--- src/rtl/csr_master_pkg.sv ---
// csr_master_pkg: shared enums for the CSR bus master.
// Op codes, response status codes and FSM states.
package csr_master_pkg;

  typedef enum logic [1:0] {
    OP_WR   = 2'b00,
    OP_RD   = 2'b01,
    OP_POLL = 2'b10,
    OP_RSVD = 2'b11
  } op_e;

  typedef enum logic [1:0] {
    ST_OK      = 2'b00,
    ST_TIMEOUT = 2'b01,
    ST_BADOP   = 2'b10
  } status_e;

  typedef enum logic [2:0] {
    S_IDLE,
    S_WR,
    S_RD,
    S_RD_WAIT,
    S_GAP,
    S_RSP
  } state_e;

endpackage

--- src/rtl/csr_bus_master.sv ---
// csr_bus_master: one-command-at-a-time initiator for a CSR map.
// Poll op, gap state and counters exist only with CSR_MASTER_POLL_EN.
module csr_bus_master
  import csr_master_pkg::*;
#(
  parameter int ADDR_W   = 8,
  parameter int DATA_W   = 32,
  parameter int POLL_MAX = 1024,
  parameter int POLL_GAP = 4
) (
  input  logic              reg_clk_i,
  input  logic              reg_rst_i,
  input  logic              cmd_valid_i,
  output logic              cmd_ready_o,
  input  logic [1:0]        cmd_op_i,
  input  logic [ADDR_W-1:0] cmd_addr_i,
  input  logic [DATA_W-1:0] cmd_data_i,
  input  logic [DATA_W-1:0] cmd_mask_i,
  output logic              rsp_valid_o,
  input  logic              rsp_ready_i,
  output logic [DATA_W-1:0] rsp_data_o,
  output logic [1:0]        rsp_status_o,
  output logic              busy_o,
  output logic              reg_wr_en_o,
  output logic              reg_rd_en_o,
  output logic [ADDR_W-1:0] reg_addr_o,
  output logic [DATA_W-1:0] reg_wr_data_o,
  input  logic [DATA_W-1:0] reg_rd_data_i
);

  state_e            state_q, state_d;
  status_e           status_q, status_d;
  logic [DATA_W-1:0] rdata_q, rdata_d;
  logic              cmd_ready_q, busy_q;
  logic              rsp_valid_q;
  logic              wr_en_q, rd_en_q;
  logic [ADDR_W-1:0] addr_q;
  logic [DATA_W-1:0] wdata_q;
  logic              accept;
  op_e               cmd_op;

  assign accept = cmd_valid_i & cmd_ready_q;
  assign cmd_op = op_e'(cmd_op_i);

`ifdef CSR_MASTER_POLL_EN
  localparam int CW = $clog2(POLL_MAX + 1);
  localparam int GW = (POLL_GAP > 1) ? $clog2(POLL_GAP) : 1;
  localparam logic [CW-1:0] CNT_MAX = CW'(POLL_MAX);
  localparam logic [GW-1:0] GAP_LAST =
    GW'((POLL_GAP > 0) ? POLL_GAP - 1 : 0);

  op_e               op_q;
  logic [DATA_W-1:0] mask_q;
  logic [CW-1:0]     cnt_q, cnt_d;
  logic [GW-1:0]     gap_q, gap_d;
  logic              match;

  // compare value is the latched write data
  assign match = ((reg_rd_data_i ^ wdata_q) & mask_q) == '0;
`else
  localparam int unused_poll_cfg = POLL_MAX + POLL_GAP;
  logic unused_mask;
  assign unused_mask = ^cmd_mask_i;
`endif

  // next-state, response data/status and poll counters
  always_comb begin
    state_d  = state_q;
    status_d = status_q;
    rdata_d  = rdata_q;
`ifdef CSR_MASTER_POLL_EN
    cnt_d    = cnt_q;
    gap_d    = gap_q;
`endif
    case (state_q)
      S_IDLE: begin
        if (accept) begin
          rdata_d  = '0;
          status_d = ST_OK;
`ifdef CSR_MASTER_POLL_EN
          cnt_d    = '0;
`endif
          case (cmd_op)
            OP_WR: state_d = S_WR;
            OP_RD: state_d = S_RD;
`ifdef CSR_MASTER_POLL_EN
            OP_POLL: state_d = S_RD;
`endif
            default: begin
              state_d  = S_RSP;
              status_d = ST_BADOP;
            end
          endcase
        end
      end
      S_WR: state_d = S_RSP;
      S_RD: begin
        state_d = S_RD_WAIT;
`ifdef CSR_MASTER_POLL_EN
        cnt_d   = cnt_q + 1'b1;
`endif
      end
      S_RD_WAIT: begin
        rdata_d = reg_rd_data_i;
        state_d = S_RSP;
`ifdef CSR_MASTER_POLL_EN
        if (op_q == OP_POLL && !match) begin
          if (cnt_q < CNT_MAX) begin
            gap_d   = '0;
            state_d = (POLL_GAP == 0) ? S_RD : S_GAP;
          end else begin
            status_d = ST_TIMEOUT;
          end
        end
`endif
      end
      S_GAP: begin
`ifdef CSR_MASTER_POLL_EN
        gap_d = gap_q + 1'b1;
        if (gap_q == GAP_LAST) state_d = S_RD;
`else
        state_d = S_IDLE;
`endif
      end
      S_RSP: if (rsp_ready_i) state_d = S_IDLE;
      default: state_d = S_IDLE;
    endcase
  end

  // state and registered outputs decoded from next state
  always_ff @(posedge reg_clk_i or posedge reg_rst_i) begin
    if (reg_rst_i) begin
      state_q     <= S_IDLE;
      status_q    <= ST_OK;
      rdata_q     <= '0;
      cmd_ready_q <= 1'b0;
      busy_q      <= 1'b0;
      rsp_valid_q <= 1'b0;
      wr_en_q     <= 1'b0;
      rd_en_q     <= 1'b0;
    end else begin
      state_q     <= state_d;
      status_q    <= status_d;
      rdata_q     <= rdata_d;
      cmd_ready_q <= (state_d == S_IDLE);
      busy_q      <= (state_d != S_IDLE);
      rsp_valid_q <= (state_d == S_RSP);
      wr_en_q     <= (state_d == S_WR);
      rd_en_q     <= (state_d == S_RD);
    end
  end

  // command fields captured at accept
  always_ff @(posedge reg_clk_i or posedge reg_rst_i) begin
    if (reg_rst_i) begin
      addr_q  <= '0;
      wdata_q <= '0;
    end else if (accept) begin
      addr_q  <= cmd_addr_i;
      wdata_q <= cmd_data_i;
    end
  end

`ifdef CSR_MASTER_POLL_EN
  // poll op, mask and counters
  always_ff @(posedge reg_clk_i or posedge reg_rst_i) begin
    if (reg_rst_i) begin
      op_q   <= OP_WR;
      mask_q <= '0;
      cnt_q  <= '0;
      gap_q  <= '0;
    end else begin
      cnt_q <= cnt_d;
      gap_q <= gap_d;
      if (accept) begin
        op_q   <= cmd_op;
        mask_q <= cmd_mask_i;
      end
    end
  end
`endif

  assign cmd_ready_o   = cmd_ready_q;
  assign busy_o        = busy_q;
  assign rsp_valid_o   = rsp_valid_q;
  assign rsp_data_o    = rdata_q;
  assign rsp_status_o  = status_q;
  assign reg_wr_en_o   = wr_en_q;
  assign reg_rd_en_o   = rd_en_q;
  assign reg_addr_o    = addr_q;
  assign reg_wr_data_o = wdata_q;

endmodule

--- config.mk ---
export PLATFORM = ihp-sg13g2
export DESIGN_NAME = csr_bus_master
export DESIGN_NICKNAME = d
export VERILOG_FILES = /design/src/rtl/csr_master_pkg.sv /design/src/rtl/csr_bus_master.sv
export SDC_FILE = /design/constraint.sdc
export NUM_CORES = 1
export LEC_CHECK = 0
export ABC_AREA = 1
export BUFFER_PORTS_ARGS = -buffer_cell sg13g2_buf_2
export CELL_PAD_IN_SITES_DETAIL_PLACEMENT = 0
export CELL_PAD_IN_SITES_GLOBAL_PLACEMENT = 1
export CORE_ASPECT_RATIO = 0.7
export CORE_MARGIN = 20
export CORE_UTILIZATION = 36
export DETAILED_ROUTE_END_ITERATION = 7
export GPL_ROUTABILITY_DRIVEN = 1
export GPL_TIMING_DRIVEN = 0
export PLACE_DENSITY_LB_ADDON = 0.1
export SYNTH_ARGS = -nofsm -noshare
export SYNTH_HDL_FRONTEND = slang
export SYNTH_SLANG_ARGS = --single-unit
--- constraint.sdc ---
create_clock -name reg_clk_i -period 2 [get_ports reg_clk_i]
set_input_delay 0.2 -clock reg_clk_i [delete_from_list [all_inputs] [get_ports reg_clk_i]]
set_output_delay 0.2 -clock reg_clk_i [all_outputs]
set_load 0.05 [all_outputs]
==> reports/results.txt, run 1 <==
Status = finished with violations
Failing checks = max-fanout violations
Number of cells on the worst hold path = 3
Root Driver = buf_8
Final setup viols = 0
R2R Path End = rsp_data_o[1]$_DFFE_PP0P_
Power share of the combinational group = 32.7%
Skew-Pair Late Insertion Delay = 0.29 ns
Via/cell ratio = 5.260
Netlist Area Pre-Place = 5802 µm²
Cell internal pwr = 5165 µW
R2r worst-path depth = 7
Critical path, cell by cell = nand2_2, nor2_2, nand2_2, buf_2, buf_1, nand3_1, nand2_1
Placed cell count = 448
VDD IR max = 11.48 mV
Startpoint type of the worst setup path = flip-flop
Metal3 usage in global routing = 11.95%
Slowest cell on crit path = dfrbpq_1
H-tree Lvls = 4
Die Area = 28040 µm²
Area added between synthesis and finish = 40.40%
Layer with the highest usage = Metal2
Metal3 WL post-DR = 6720 µm
Clock slew at reported path FFs = 0.03 ns
CTS Buffer Depth = 2
CP Class = flip-flop to flip-flop
Metal2 usage in global routing = 15.76%
Number of global-route vias before repair = 2879
Pins over their fanout limit = 1
Routed len/inst = 29.54 µm
Endpoint, Worst Hold = rsp_data_o[0]$_DFFE_PP0P_
Pwr dens = 931.5 nW/µm²
Min cycle time layout = 1.042 ns
FF+latch count, synth = 80
Max-cap violations = 0
HP Class = primary input to flip-flop
DRT Metal2 WL = 6932 µm
FMAX = 959.3 MHz
Total chip power = 7589 µW
N_diodes = 0
Initial Util = 37.60%
R2R Setup Slk = 0.96 ns
I/O pins = 189
Syn nets = 377
DR pass1 iterations = 4
Worst Path Max Fanout = 8
TritonCTS clock tree = built
First-pass GRT wire length = 20810 µm
WL Metal4 = 83 µm
Skew final = 0.002508 ns
Final Core Density = 52.79%
Clk pwr share = 22.4%
Sw Ratio = 31.94%
Post-route ant nets = 0
RSZ-0062 raised after global routing = no
Total track usage = 6.832%
Fraction of layout cells with a size suffix above 1 = 39.78%
Worst path max stage delay = 0.20 ns
Synth Area per Inst = 21.73 µm²
RePlAce Congestion = 0.5416
Sequential cell area fraction in the yosys report = 67.54%
Worst-Margin Slew = 0.2409 ns
# DRC = 0
Die X = 191.7 µm
DR vias = 2446
Dpl hpwl = 11170 µm
CP Capture Type = flip-flop
Hold Buf Count CTS = 0
Period utilisation layout = 52.12%
Reg2reg start = cmd_ready_o$_DFF_PP0_
GRT overflow = 0
Height of the die = 146.2 µm
Tap cells = 0
GR Util Metal4 = 0%
Worst EP required = 2.17 ns
Site Rows = 27
Final-stage net count = 577
Worst slew margin = 90.39%
Post-CTS sizing = 0
Fin cells = 465
Largest net degree at the start of global routing = 17
DR iter-0 viols = 75
Synth Instances = 267
Syn. warnings = 1
CTS buffer count = 17
Drt total wl = 13740 µm
Sequential power share = 44.8%
Port bufs = 155
Leak Pwr = 0.5143 µW
Hold Startpoint = reg_rd_data_i[0]
# clock sinks = 80
Synth unique cells = 15
Critical path arrival = 1.22 ns
Post-CTS Setup Inserts = 0
Final hold vios = 0
Net switching power = 2424 µW
Max-slew violation count = 0
Placeable Area = 15430 µm²
Initial antenna violation count = 0
CP dominant cell by count = nand2_2
-- cell type report --
class / count / area [µm²]
clock buffers: 17 / 749.3
flip-flops and latches: 80 / 3919
inverters: 8 / 45.36
multi-input cells: 164 / 1718
repair buffers: 181 / 1595
fillers: 874 / 7285
tie cells: 1 / 7.258
plain buffers: 14 / 112.5
-- cells in the final DEF (no fill, tap or decap), drive strengths merged --
cell type | synthesis | routed
buf | 14 | 212
dfrbpq | 80 | 80
inv | 8 | 8
mux2 | 40 | 40
nand2 | 77 | 77
nand3 | 35 | 35
nor2 | 8 | 8
nor2b | 1 | 1
nor3 | 2 | 2
o21ai | 1 | 1
tielo | 1 | 1
-- power groups by stage --
stage               Sequential [µW]  Clock, µW  Combinational (µW)
CTS                            3410       1730                2530
global placement               3420          0                2500
global route                   3460       1790                2640
floorplan                      4570          0                 554
detailed placement             3420          0                2530
finish                         3400       1700                2480
-- logic make-up after synthesis --
group / count (synthesis) / synth area share [%]
other: 1 / 0.1251
buffers and inverters: 22 / 2.720
AND/OR/NAND/NOR: 123 / 16.95
multiplexers: 40 / 12.51
AO/OA/AOI/OAI: 1 / 0.1563
flip-flops: 80 / 67.54
-- Yosys cell counts --
cell | number | area share (%)
dfrbpq_1 | 80 | 68
nand2_1 | 74 | 9.3
mux2_1 | 40 | 13
nand3_1 | 35 | 5.5
buf_1 | 8 | 1.0
inv_1 | 7 | 0.66
buf_2 | 6 | 0.94
nor2_1 | 5 | 0.63
nand2_2 | 3 | 0.56
nor2_2 | 3 | 0.56
nor3_1 | 2 | 0.31
inv_2 | 1 | 0.13
nor2b_1 | 1 | 0.16
o21ai_1 | 1 | 0.16
tielo | 1 | 0.13
-- through the flow --
step / setup WS (ns) / instance area, µm² / hold slack, ns / setup TNS (ns)
after global placement: -0.4412 / 7209 / 0.2780 / -33.55
after detailed placement: 0.6920 / 7397 / 0.2800 / 0
after global routing: 0.8032 / 8147 / 0.05438 / 0
after CTS: 0.9305 / 8147 / 0.05295 / 0
final: 0.9576 / 8147 / 0.07324 / 0
after floorplan: 0.2042 / 5802 / 0.3028 / 0
-- per-layer routing --
layer	up-vias	share of wire, %
Metal3	10	49
Metal2	1089	50
Metal5	-	0
Metal4	0	0.60
Metal1	1347	-
-- sequential cells by signal, indices dropped and copies added, names as in the netlist --
name           cells
state_q            2
reg_wr_en_o        1
reg_addr_o         8
rsp_data_o        32
cmd_ready_o        1
reg_rd_en_o        1
reg_wr_data_o     32
busy_o             1
rsp_status_o       1
rsp_valid_o        1
-- worst max-delay path by stage --
| stage | slack, ns | end | startpoint |
|---|---|---|---|
| after floorplan | 0.20 | busy_o$_DFF_PP0_ | reg_rst_i |
| final | 0.96 | rsp_data_o[1]$_DFFE_PP0P_ | cmd_ready_o$_DFF_PP0_ |
| after global placement | -0.44 | reg_wr_data_o[27]$_DFFE_PP0P_ | reg_rst_i |
| after CTS | 0.93 | rsp_data_o[11]$_DFFE_PP0P_ | cmd_ready_o$_DFF_PP0_ |
| after detailed placement | 0.69 | rsp_data_o[16]$_DFFE_PP0P_ | reg_rst_i |
| after global routing | 0.80 | rsp_data_o[10]$_DFFE_PP0P_ | cmd_ready_o$_DFF_PP0_ |
-- worst max-delay path, delay by kind of cell (launching register included) --
kind	cells	cell delay, ns
buf+inv	2	0.28
simple gates	5	0.46
flops	1	0.20
Power figures use the tool's default switching activity.
==> run 2: changes to the inputs <==
--- a/config.mk
+++ b/config.mk
@@ -11,7 +11,7 @@
 export CELL_PAD_IN_SITES_GLOBAL_PLACEMENT = 1
 export CORE_ASPECT_RATIO = 0.7
 export CORE_MARGIN = 20
-export CORE_UTILIZATION = 36
+export CORE_UTILIZATION = 32
 export DETAILED_ROUTE_END_ITERATION = 7
 export GPL_ROUTABILITY_DRIVEN = 1
 export GPL_TIMING_DRIVEN = 0
==> constraint.sdc (replaced) <==
create_clock -name reg_clk_i -period 0.9 [get_ports reg_clk_i]
set_input_delay 0.09 -clock reg_clk_i [delete_from_list [all_inputs] [get_ports reg_clk_i]]
set_output_delay 0.09 -clock reg_clk_i [all_outputs]
set_load 0.05 [all_outputs]
==> run 2 against run 1 <==
Compared with the run above:
- the run ends with max-fanout violations, negative setup slack unresolved
- critical path depth unchanged
- power up 130%
- sequential share of layout area down 8.9 points
==> reports/results.txt, run 2 (same netlist as run 1, synthesis figures left out) <==
Status = finished with violations
Failing checks = max-fanout violations, negative setup slack
Initial Util = 33.02% (-4.6 points)
Placed Area = 7405 µm² (about the same)
VDD IR max = 40.51 mV (+250%)
Final hold vios = 0 (unchanged)
Min cycle time layout = 0.9089 ns (-0.1335 ns)
Period utilisation layout = 101.0% (+49 points)
I/O pins = 189 (unchanged)
Hold_ws = 0.08689 ns (+0.01364 ns)
Die X = 200.9 µm (+4.8%)
Commonest non-fill, non-tap cells in the layout = 162 x buf_2, 77 x dfrbpq_1, 74 x nand2_1
Initial antenna violation count = 0 (unchanged)
DR pass1 iterations = 4 (unchanged)
Port bufs = 155 (unchanged)
Worst setup path endpoint = rsp_data_o[1]$_DFFE_PP0P_
Commonest non-fill, non-tap cell in the layout = buf_2
Area added between synthesis and finish = 72.39%
Hold Startpoint = cmd_op_i[0]
Dpl hpwl = 11310 µm (+1.3%)
Final Core Density = 56.92% (+4.1 points)
DR vias = 2806 (+15%)
Fraction of layout cells with a size suffix above 1 = 37.06% (-2.7 points)
Tap cells = 0 (unchanged)
Total track usage = 6.801% (-0.031 points)
Setup TNS = -0.008903 ns (-0.008903 ns)
Placeable Area = 17570 µm² (+14%)
# DRC = 0 (unchanged)
HP Class = primary input to flip-flop
FMAX = 1100 MHz (+15%)
Metal3 WL post-DR = 7087 µm (+5.5%)
GRT overflow = 0 (unchanged)
Leak Pwr = 0.5716 µW (+11%)
CTS Buffer Depth = 2 (unchanged)
Max-slew violation count = 0 (unchanged)
R2R Setup Slk = -0.009 ns (-0.97 ns)
Metal3 usage in global routing = 11.25% (-0.69 points)
First-pass GRT wire length = 23300 µm (+12%)
CP Capture Type = flip-flop
Die Area = 30680 µm² (+9.4%)
Root Driver = buf_8
Worst Path Max Fanout = 8 (unchanged)
R2R Path End = rsp_data_o[1]$_DFFE_PP0P_
Height of the die = 152.7 µm (+4.4%)
GR Util Metal4 = 0% (unchanged)
Via/cell ratio = 4.906 (-6.7%)
Number of global-route vias before repair = 3278 (+14%)
CTS buffer count = 17 (unchanged)
Worst-Margin Slew = 0.2491 ns (+0.008205 ns)
RePlAce Congestion = 0.5479 (+1.2%)
Final setup margin = -0.008903 ns (-0.9665 ns)
Placed cell count = 448 (unchanged)
Fin cells = 572 (+23%)
Routed len/inst = 26.93 µm (-8.8%)
Post-route ant nets = 0 (unchanged)
Site Rows = 29 (+7.4%)
CP Class = flip-flop to flip-flop
Largest net degree at the start of global routing = 17 (unchanged)
Post-route cell area = 10000 µm² (+23%)
H-tree Lvls = 4 (unchanged)
TritonCTS clock tree = built
N_diodes = 0 (unchanged)
Startpoint type of the worst setup path = flip-flop
Clock slew at reported path FFs = 0.03 ns (about the same)
Max-cap violations = 0 (unchanged)
Reg2reg start = state_q[0]$_DFF_PP0_
Pwr dens = 1778 nW/µm² (+91%)
Metal2 usage in global routing = 16.43% (+0.68 points)
R2r worst-path depth = 7 (unchanged)
Critical path arrival = 1.08 ns (-0.14 ns)
RSZ-0062 raised after global routing = yes
WL Metal4 = 18 µm (-78%)
Pins over their fanout limit = 1 (unchanged)
Skew-Pair Late Insertion Delay = 0.30 ns (about the same)
Drt total wl = 15400 µm (+12%)
DR iter-0 viols = 65 (-13%)
Skew final = 0.008512 ns (+0.006004 ns)
Layer with the highest usage = Metal2
Critical path launch point = state_q[0]$_DFF_PP0_
Final setup viols = 1 (+1)
Worst slew margin = 90.06% (-0.33 points)
# clock sinks = 80 (unchanged)
Final-stage net count = 669 (+16%)
Worst EP required = 1.07 ns (-1.10 ns)
DRT Metal2 WL = 8298 µm (+20%)
## run 2: per-stage QoR
stage	setup WS (ns)	power (µW)
finish	-0.008903	17790
global route	-0.05899	18480
CTS	-0.03572	17740
detailed placement	-0.2811	13240
global placement	-0.007428	13150
floorplan	0.005759	11380
## run 2: worst max-delay path, cell delays in order, from the launching register on
cell and delay (ns):
dfrbpq_1 0.20, inv_2 0.04, nor2_2 0.07, nand2_2 0.11
buf_1 0.14, buf_4 0.12, nand3_1 0.05, nand2_1 0.06
## run 2: what timing repair did
action                                  4_1_cts  5_1_grt
hold endpoints to repair                     74        0
gates resized for setup                      36       24
endpoints found under the setup margin       58       64
pin swaps                                     3        6
setup buffers                                10       12
cloned                                        0        0
hold buffers                                 73        0
## run 2: where the power goes
group | switching, µW | internal [µW]
logic | 3880 | 2280
registers | 514 | 7060
clock network | 1200 | 2840
## run 2: per-layer routing
| metal | share of wire [%] | vias to the layer above |
|---|---|---|
| Metal1 | - | 1546 |
| Metal4 | 0.12 | 0 |
| Metal2 | 54 | 1254 |
| Metal5 | 0 | - |
| Metal3 | 46 | 6 |
## run 2: worst min-delay path by stage
| stage | to | cells past startpoint |
|---|---|---|
| 6_report | reg_wr_en_o$_DFF_PP0_ | 4 |
| 5_1_grt | reg_wr_en_o$_DFF_PP0_ | 4 |
| 4_1_cts | reg_wr_en_o$_DFF_PP0_ | 4 |
| 3_5_place_dp | rsp_data_o[6]$_DFFE_PP0P_ | 3 |
| 3_3_place_gp | rsp_data_o[15]$_DFFE_PP0P_ | 3 |
| 2_1_floorplan | rsp_data_o[0]$_DFFE_PP0P_ | 2 |
## run 2: final cells by class
cell class                      instances  area [µm²]
Buffer                                 11       163.3
Sequential cell                        80        3925
Clock buffer                           32       858.2
Multi-Input combinational cell        164        1718
Timing Repair Buffer                  276        3275
Fill cell                             927        7571
Tie cell                                1       7.258
Inverter                                8       56.25
==> run 3: changes to the inputs <==
--- a/config.mk
+++ b/config.mk
@@ -5,13 +5,12 @@
 export SDC_FILE = /design/constraint.sdc
 export NUM_CORES = 1
 export LEC_CHECK = 0
-export ABC_AREA = 1
 export BUFFER_PORTS_ARGS = -buffer_cell sg13g2_buf_2
 export CELL_PAD_IN_SITES_DETAIL_PLACEMENT = 0
 export CELL_PAD_IN_SITES_GLOBAL_PLACEMENT = 1
 export CORE_ASPECT_RATIO = 0.7
 export CORE_MARGIN = 20
-export CORE_UTILIZATION = 32
+export CORE_UTILIZATION = 33
 export DETAILED_ROUTE_END_ITERATION = 7
 export GPL_ROUTABILITY_DRIVEN = 1
 export GPL_TIMING_DRIVEN = 0
==> run 3 against run 2 <==
Compared with the run above:
- the run ends with max-fanout violations unresolved
- synthesized cell count up 13%
- cell area is 0.16% higher
- register-to-register slack gained 0.03 ns
- critical path type unchanged
- largest power group unchanged
==> reports/results.txt, run 3 <==
Via/cell ratio = 5.411 (+10%)
Metal2 usage in global routing = 17.28% (+0.85 points)
Height of the die = 156.2 µm (+2.3%)
Top cells by count, synth = 80 x dfrbpq_1, 41 x mux2_1, 36 x o21ai_1, 34 x nand2_1
Startpoint type of the worst setup path = flip-flop
Number of cells on the worst hold path = 4 (unchanged)
Post-route ant nets = 0 (unchanged)
Main synth FF type = dfrbpq_1
Initial antenna violation count = 0 (unchanged)
Site Rows = 30 (+3.4%)
I/O pins = 189 (unchanged)
Routed len/inst = 29.76 µm (+11%)
Failing checks = max-fanout violations
Max-slew violation count = 0 (unchanged)
N_diodes = 0 (unchanged)
Synth Instances = 301 (+13%)
Most numerous cell in the Yosys netlist = dfrbpq_1
Total track usage = 7.187% (+0.39 points)
Skew final = 0.007178 ns (-0.001334 ns)
DR iter-0 viols = 98 (+51%)
R2R Path End = reg_wr_data_o[21]$_DFFE_PP0P_
Net switching power = 6337 µW (+13%)
CP Capture Type = flip-flop
Period utilisation layout = 97.54% (-3.4 points)
Tap cells = 0 (unchanged)
Area added between synthesis and finish = 57.41%
Syn nets = 411 (+9.0%)
CP dominant cell by count = buf_8
FMAX = 1139 MHz (+3.5%)
Max-cap violations = 0 (unchanged)
Slowest cell on crit path = dfrbpq_2
Cell internal pwr = 12670 µW (+4.0%)
Largest area contributor in the netlist = dfrbpq_1
GR Util Metal4 = 0% (unchanged)
R2R Setup Slk = 0.02 ns (+0.03 ns)
HP Class = primary input to flip-flop
Critical path arrival = 1.05 ns (-0.03 ns)
FF+latch count, synth = 80 (unchanged)
Critical path, cell by cell = and2_2, buf_8, buf_4, buf_8, mux2_1
Area of the multi-input gates = 2128 µm² (+24%)
Sequential power share = 40.3% (-2.3 points)
Worst EP required = 1.07 ns (about the same)
Hold Startpoint = reg_rd_data_i[14]
Fraction of layout cells with a size suffix above 1 = 39.54% (+2.5 points)
Post-route cell area = 10020 µm² (+0.16%)
Pins over their fanout limit = 1 (unchanged)
Setup TNS = 0 ns (+0.008903 ns)
DR vias = 3079 (+9.7%)
Commonest non-fill, non-tap cell in the layout = buf_2
# clock sinks = 80 (unchanged)
# DRC = 0 (unchanged)
Sequential cell area fraction in the yosys report = 61.59% (-6.0 points)
Leak Pwr = 0.6465 µW (+13%)
CTS Buffer Depth = 2 (unchanged)
Placed Area = 8027 µm² (+8.4%)
Final hold vios = 0 (unchanged)
Fillcell total = 1028 (+11%)
CP Class = flip-flop to flip-flop
Syn. warnings = 1 (unchanged)
Top cells by area, synth = dfrbpq_1 62%, mux2_1 12%, a22oi_1 5.6%, o21ai_1 5.1%, nor2b_1 4.7%
RSZ-0062 raised after global routing = yes
CTS buffer count = 17 (unchanged)
Reg area = 3926 µm² (about the same)
Final setup viols = 0 (-1)
Synth unique cells = 21 (+6)
VDD IR max = 21.36 mV (-47%)
DRT Metal2 WL = 8713 µm (+5.0%)
Drt total wl = 16930 µm (+9.9%)
Commonest non-fill, non-tap cells in the layout = 163 x buf_2, 76 x dfrbpq_1, 42 x dlygate4sd3_1
Endpoint, Worst Hold = rsp_data_o[14]$_DFFE_PP0P_
Worst Path Max Fanout = 8 (unchanged)
Die X = 206.0 µm (+2.5%)
Clk pwr share = 21.3% (-1.5 points)
DR pass1 iterations = 4 (unchanged)
Metal3 usage in global routing = 12.08% (+0.82 points)
R2r worst-path depth = 5 (-2)
GRT overflow = 0 (unchanged)
Reg2reg start = cmd_ready_o$_DFF_PP0_
Worst path max stage delay = 0.20 ns (about the same)
Min cycle time layout = 0.8779 ns (-0.03105 ns)
Port bufs = 155 (unchanged)
Die Area = 32180 µm² (+4.9%)
Sw Ratio = 33.33% (+1.8 points)
Initial Util = 33.89% (+0.88 points)
Hold_ws = 0.04862 ns (-0.03826 ns)
Status = finished with violations
Metal3 WL post-DR = 8050 µm (+14%)
First-pass GRT wire length = 25150 µm (+7.9%)
Worst slew margin = 90.06% (about the same)
Number of global-route vias before repair = 3434 (+4.8%)
Synth top area share = 61.59% (-6.0 points)
Synth Area per Inst = 21.15 µm² (-2.7%)
Pwr dens = 1897 nW/µm² (+6.7%)
Worst-Margin Slew = 0.2493 ns (+0.0001476 ns)
H-tree Lvls = 4 (unchanged)
Layer with the highest usage = Metal2
Clock slew at reported path FFs = 0.03 ns (about the same)
WL Metal4 = 170 µm (+840%)
Root Driver = buf_8
Skew-Pair Late Insertion Delay = 0.30 ns (about the same)
Final-stage net count = 667 (-0.30%)
Netlist Area Pre-Place = 6365 µm² (+9.7%)
Placeable Area = 18780 µm² (+6.9%)
RePlAce Congestion = 0.5536 (+1.0%)
TritonCTS clock tree = built
Power share of the combinational group = 38.4% (+3.7 points)
Largest net degree at the start of global routing = 17 (unchanged)
Dpl hpwl = 12860 µm (+14%)
==> run 3: cell type report <==
cell class                      instances  area share, %
Timing Repair Buffer                  240          27.07
Tie cell                                1        0.07244
Clock buffer                           31          8.493
Inverter                                3         0.2173
Buffer                                 22          3.712
Sequential cell                        80          39.19
Multi-Input combinational cell        192          21.24
==> run 3: cell families (layout without fill, tap and decap cells) <==
logic type / Yosys count / count (layout) / share of synthesized area [%]
other: 1 / 1 / 0.1140
DFF: 80 / 80 / 61.59
buffers and inverters: 28 / 296 / 4.990
AOI/OAI and AO/OA: 73 / 73 / 11.39
muxes: 41 / 41 / 11.69
and+or+nand+nor: 78 / 78 / 10.24
==> run 3: repair_timing <==
| action | 4_1_cts | 5_1_grt |
|---|---|---|
| setup buffers | 6 | 3 |
| setup endpoints to repair | 78 | 58 |
| resized for setup | 51 | 20 |
| hold endpoints to repair | 40 | 1 |
| hold buffers | 41 | 1 |
| pin swaps | 3 | 2 |
==> run 3: metal layers <==
| metal | share of wire, % | vias up |
|---|---|---|
| Metal1 | - | 1644 |
| Metal2 | 51 | 1409 |
| Metal3 | 48 | 26 |
| Metal4 | 1.0 | 0 |
| Metal5 | 0 | - |
==> run 3: power by group through the flow <==
| stage | clock [µW] | sequential (µW) | combinational, µW |
|---|---|---|---|
| finish | 4050 | 7670 | 7290 |
| global route | 4260 | 7830 | 7740 |
| CTS | 4110 | 7680 | 7220 |
| detailed placement | 0 | 7650 | 6840 |
| global placement | 0 | 7620 | 6650 |
| floorplan | 0 | 10200 | 2110 |
==> run 3: metrics by stage <==
stage | util [%] | total power (µW) | std cells | worst slack [ns]
floorplan | - | 12290 | 301 | 0.02809
global placement | 41.43 | 14270 | 456 | -0.02030
detailed placement | 42.74 | 14490 | 490 | -0.3677
CTS | 52.46 | 19010 | 565 | 0.005009
global route | 53.35 | 19840 | 569 | -0.01418
finish | 53.35 | 19010 | 569 | 0.02214
==> run 3: worst max-delay path by stage <==
stage | slack [ns] | startpoint | depth (start not counted) | end
floorplan | 0.03 | cmd_ready_o$_DFF_PP0_ | 4 | reg_addr_o[0]$_DFFE_PP0P_
global placement | -0.02 | reg_rst_i | 2 | reg_wr_data_o[27]$_DFFE_PP0P_
detailed placement | -0.37 | state_q[0]$_DFF_PP0_ | 6 | rsp_data_o[11]$_DFFE_PP0P_
CTS | 0.005 | reg_rst_i | 6 | reg_wr_data_o[20]$_DFFE_PP0P_
global route | -0.01 | state_q[0]$_DFF_PP0_ | 6 | rsp_data_o[12]$_DFFE_PP0P_
finish | 0.02 | cmd_ready_o$_DFF_PP0_ | 5 | reg_wr_data_o[21]$_DFFE_PP0P_
==> run 3: worst max-delay path, delay by kind of cell, from the launching register on <==
kind          cells  cell delay [ns]
buf+inv           3             0.27
mux               1             0.17
simple gates      1             0.12
flops             1             0.20
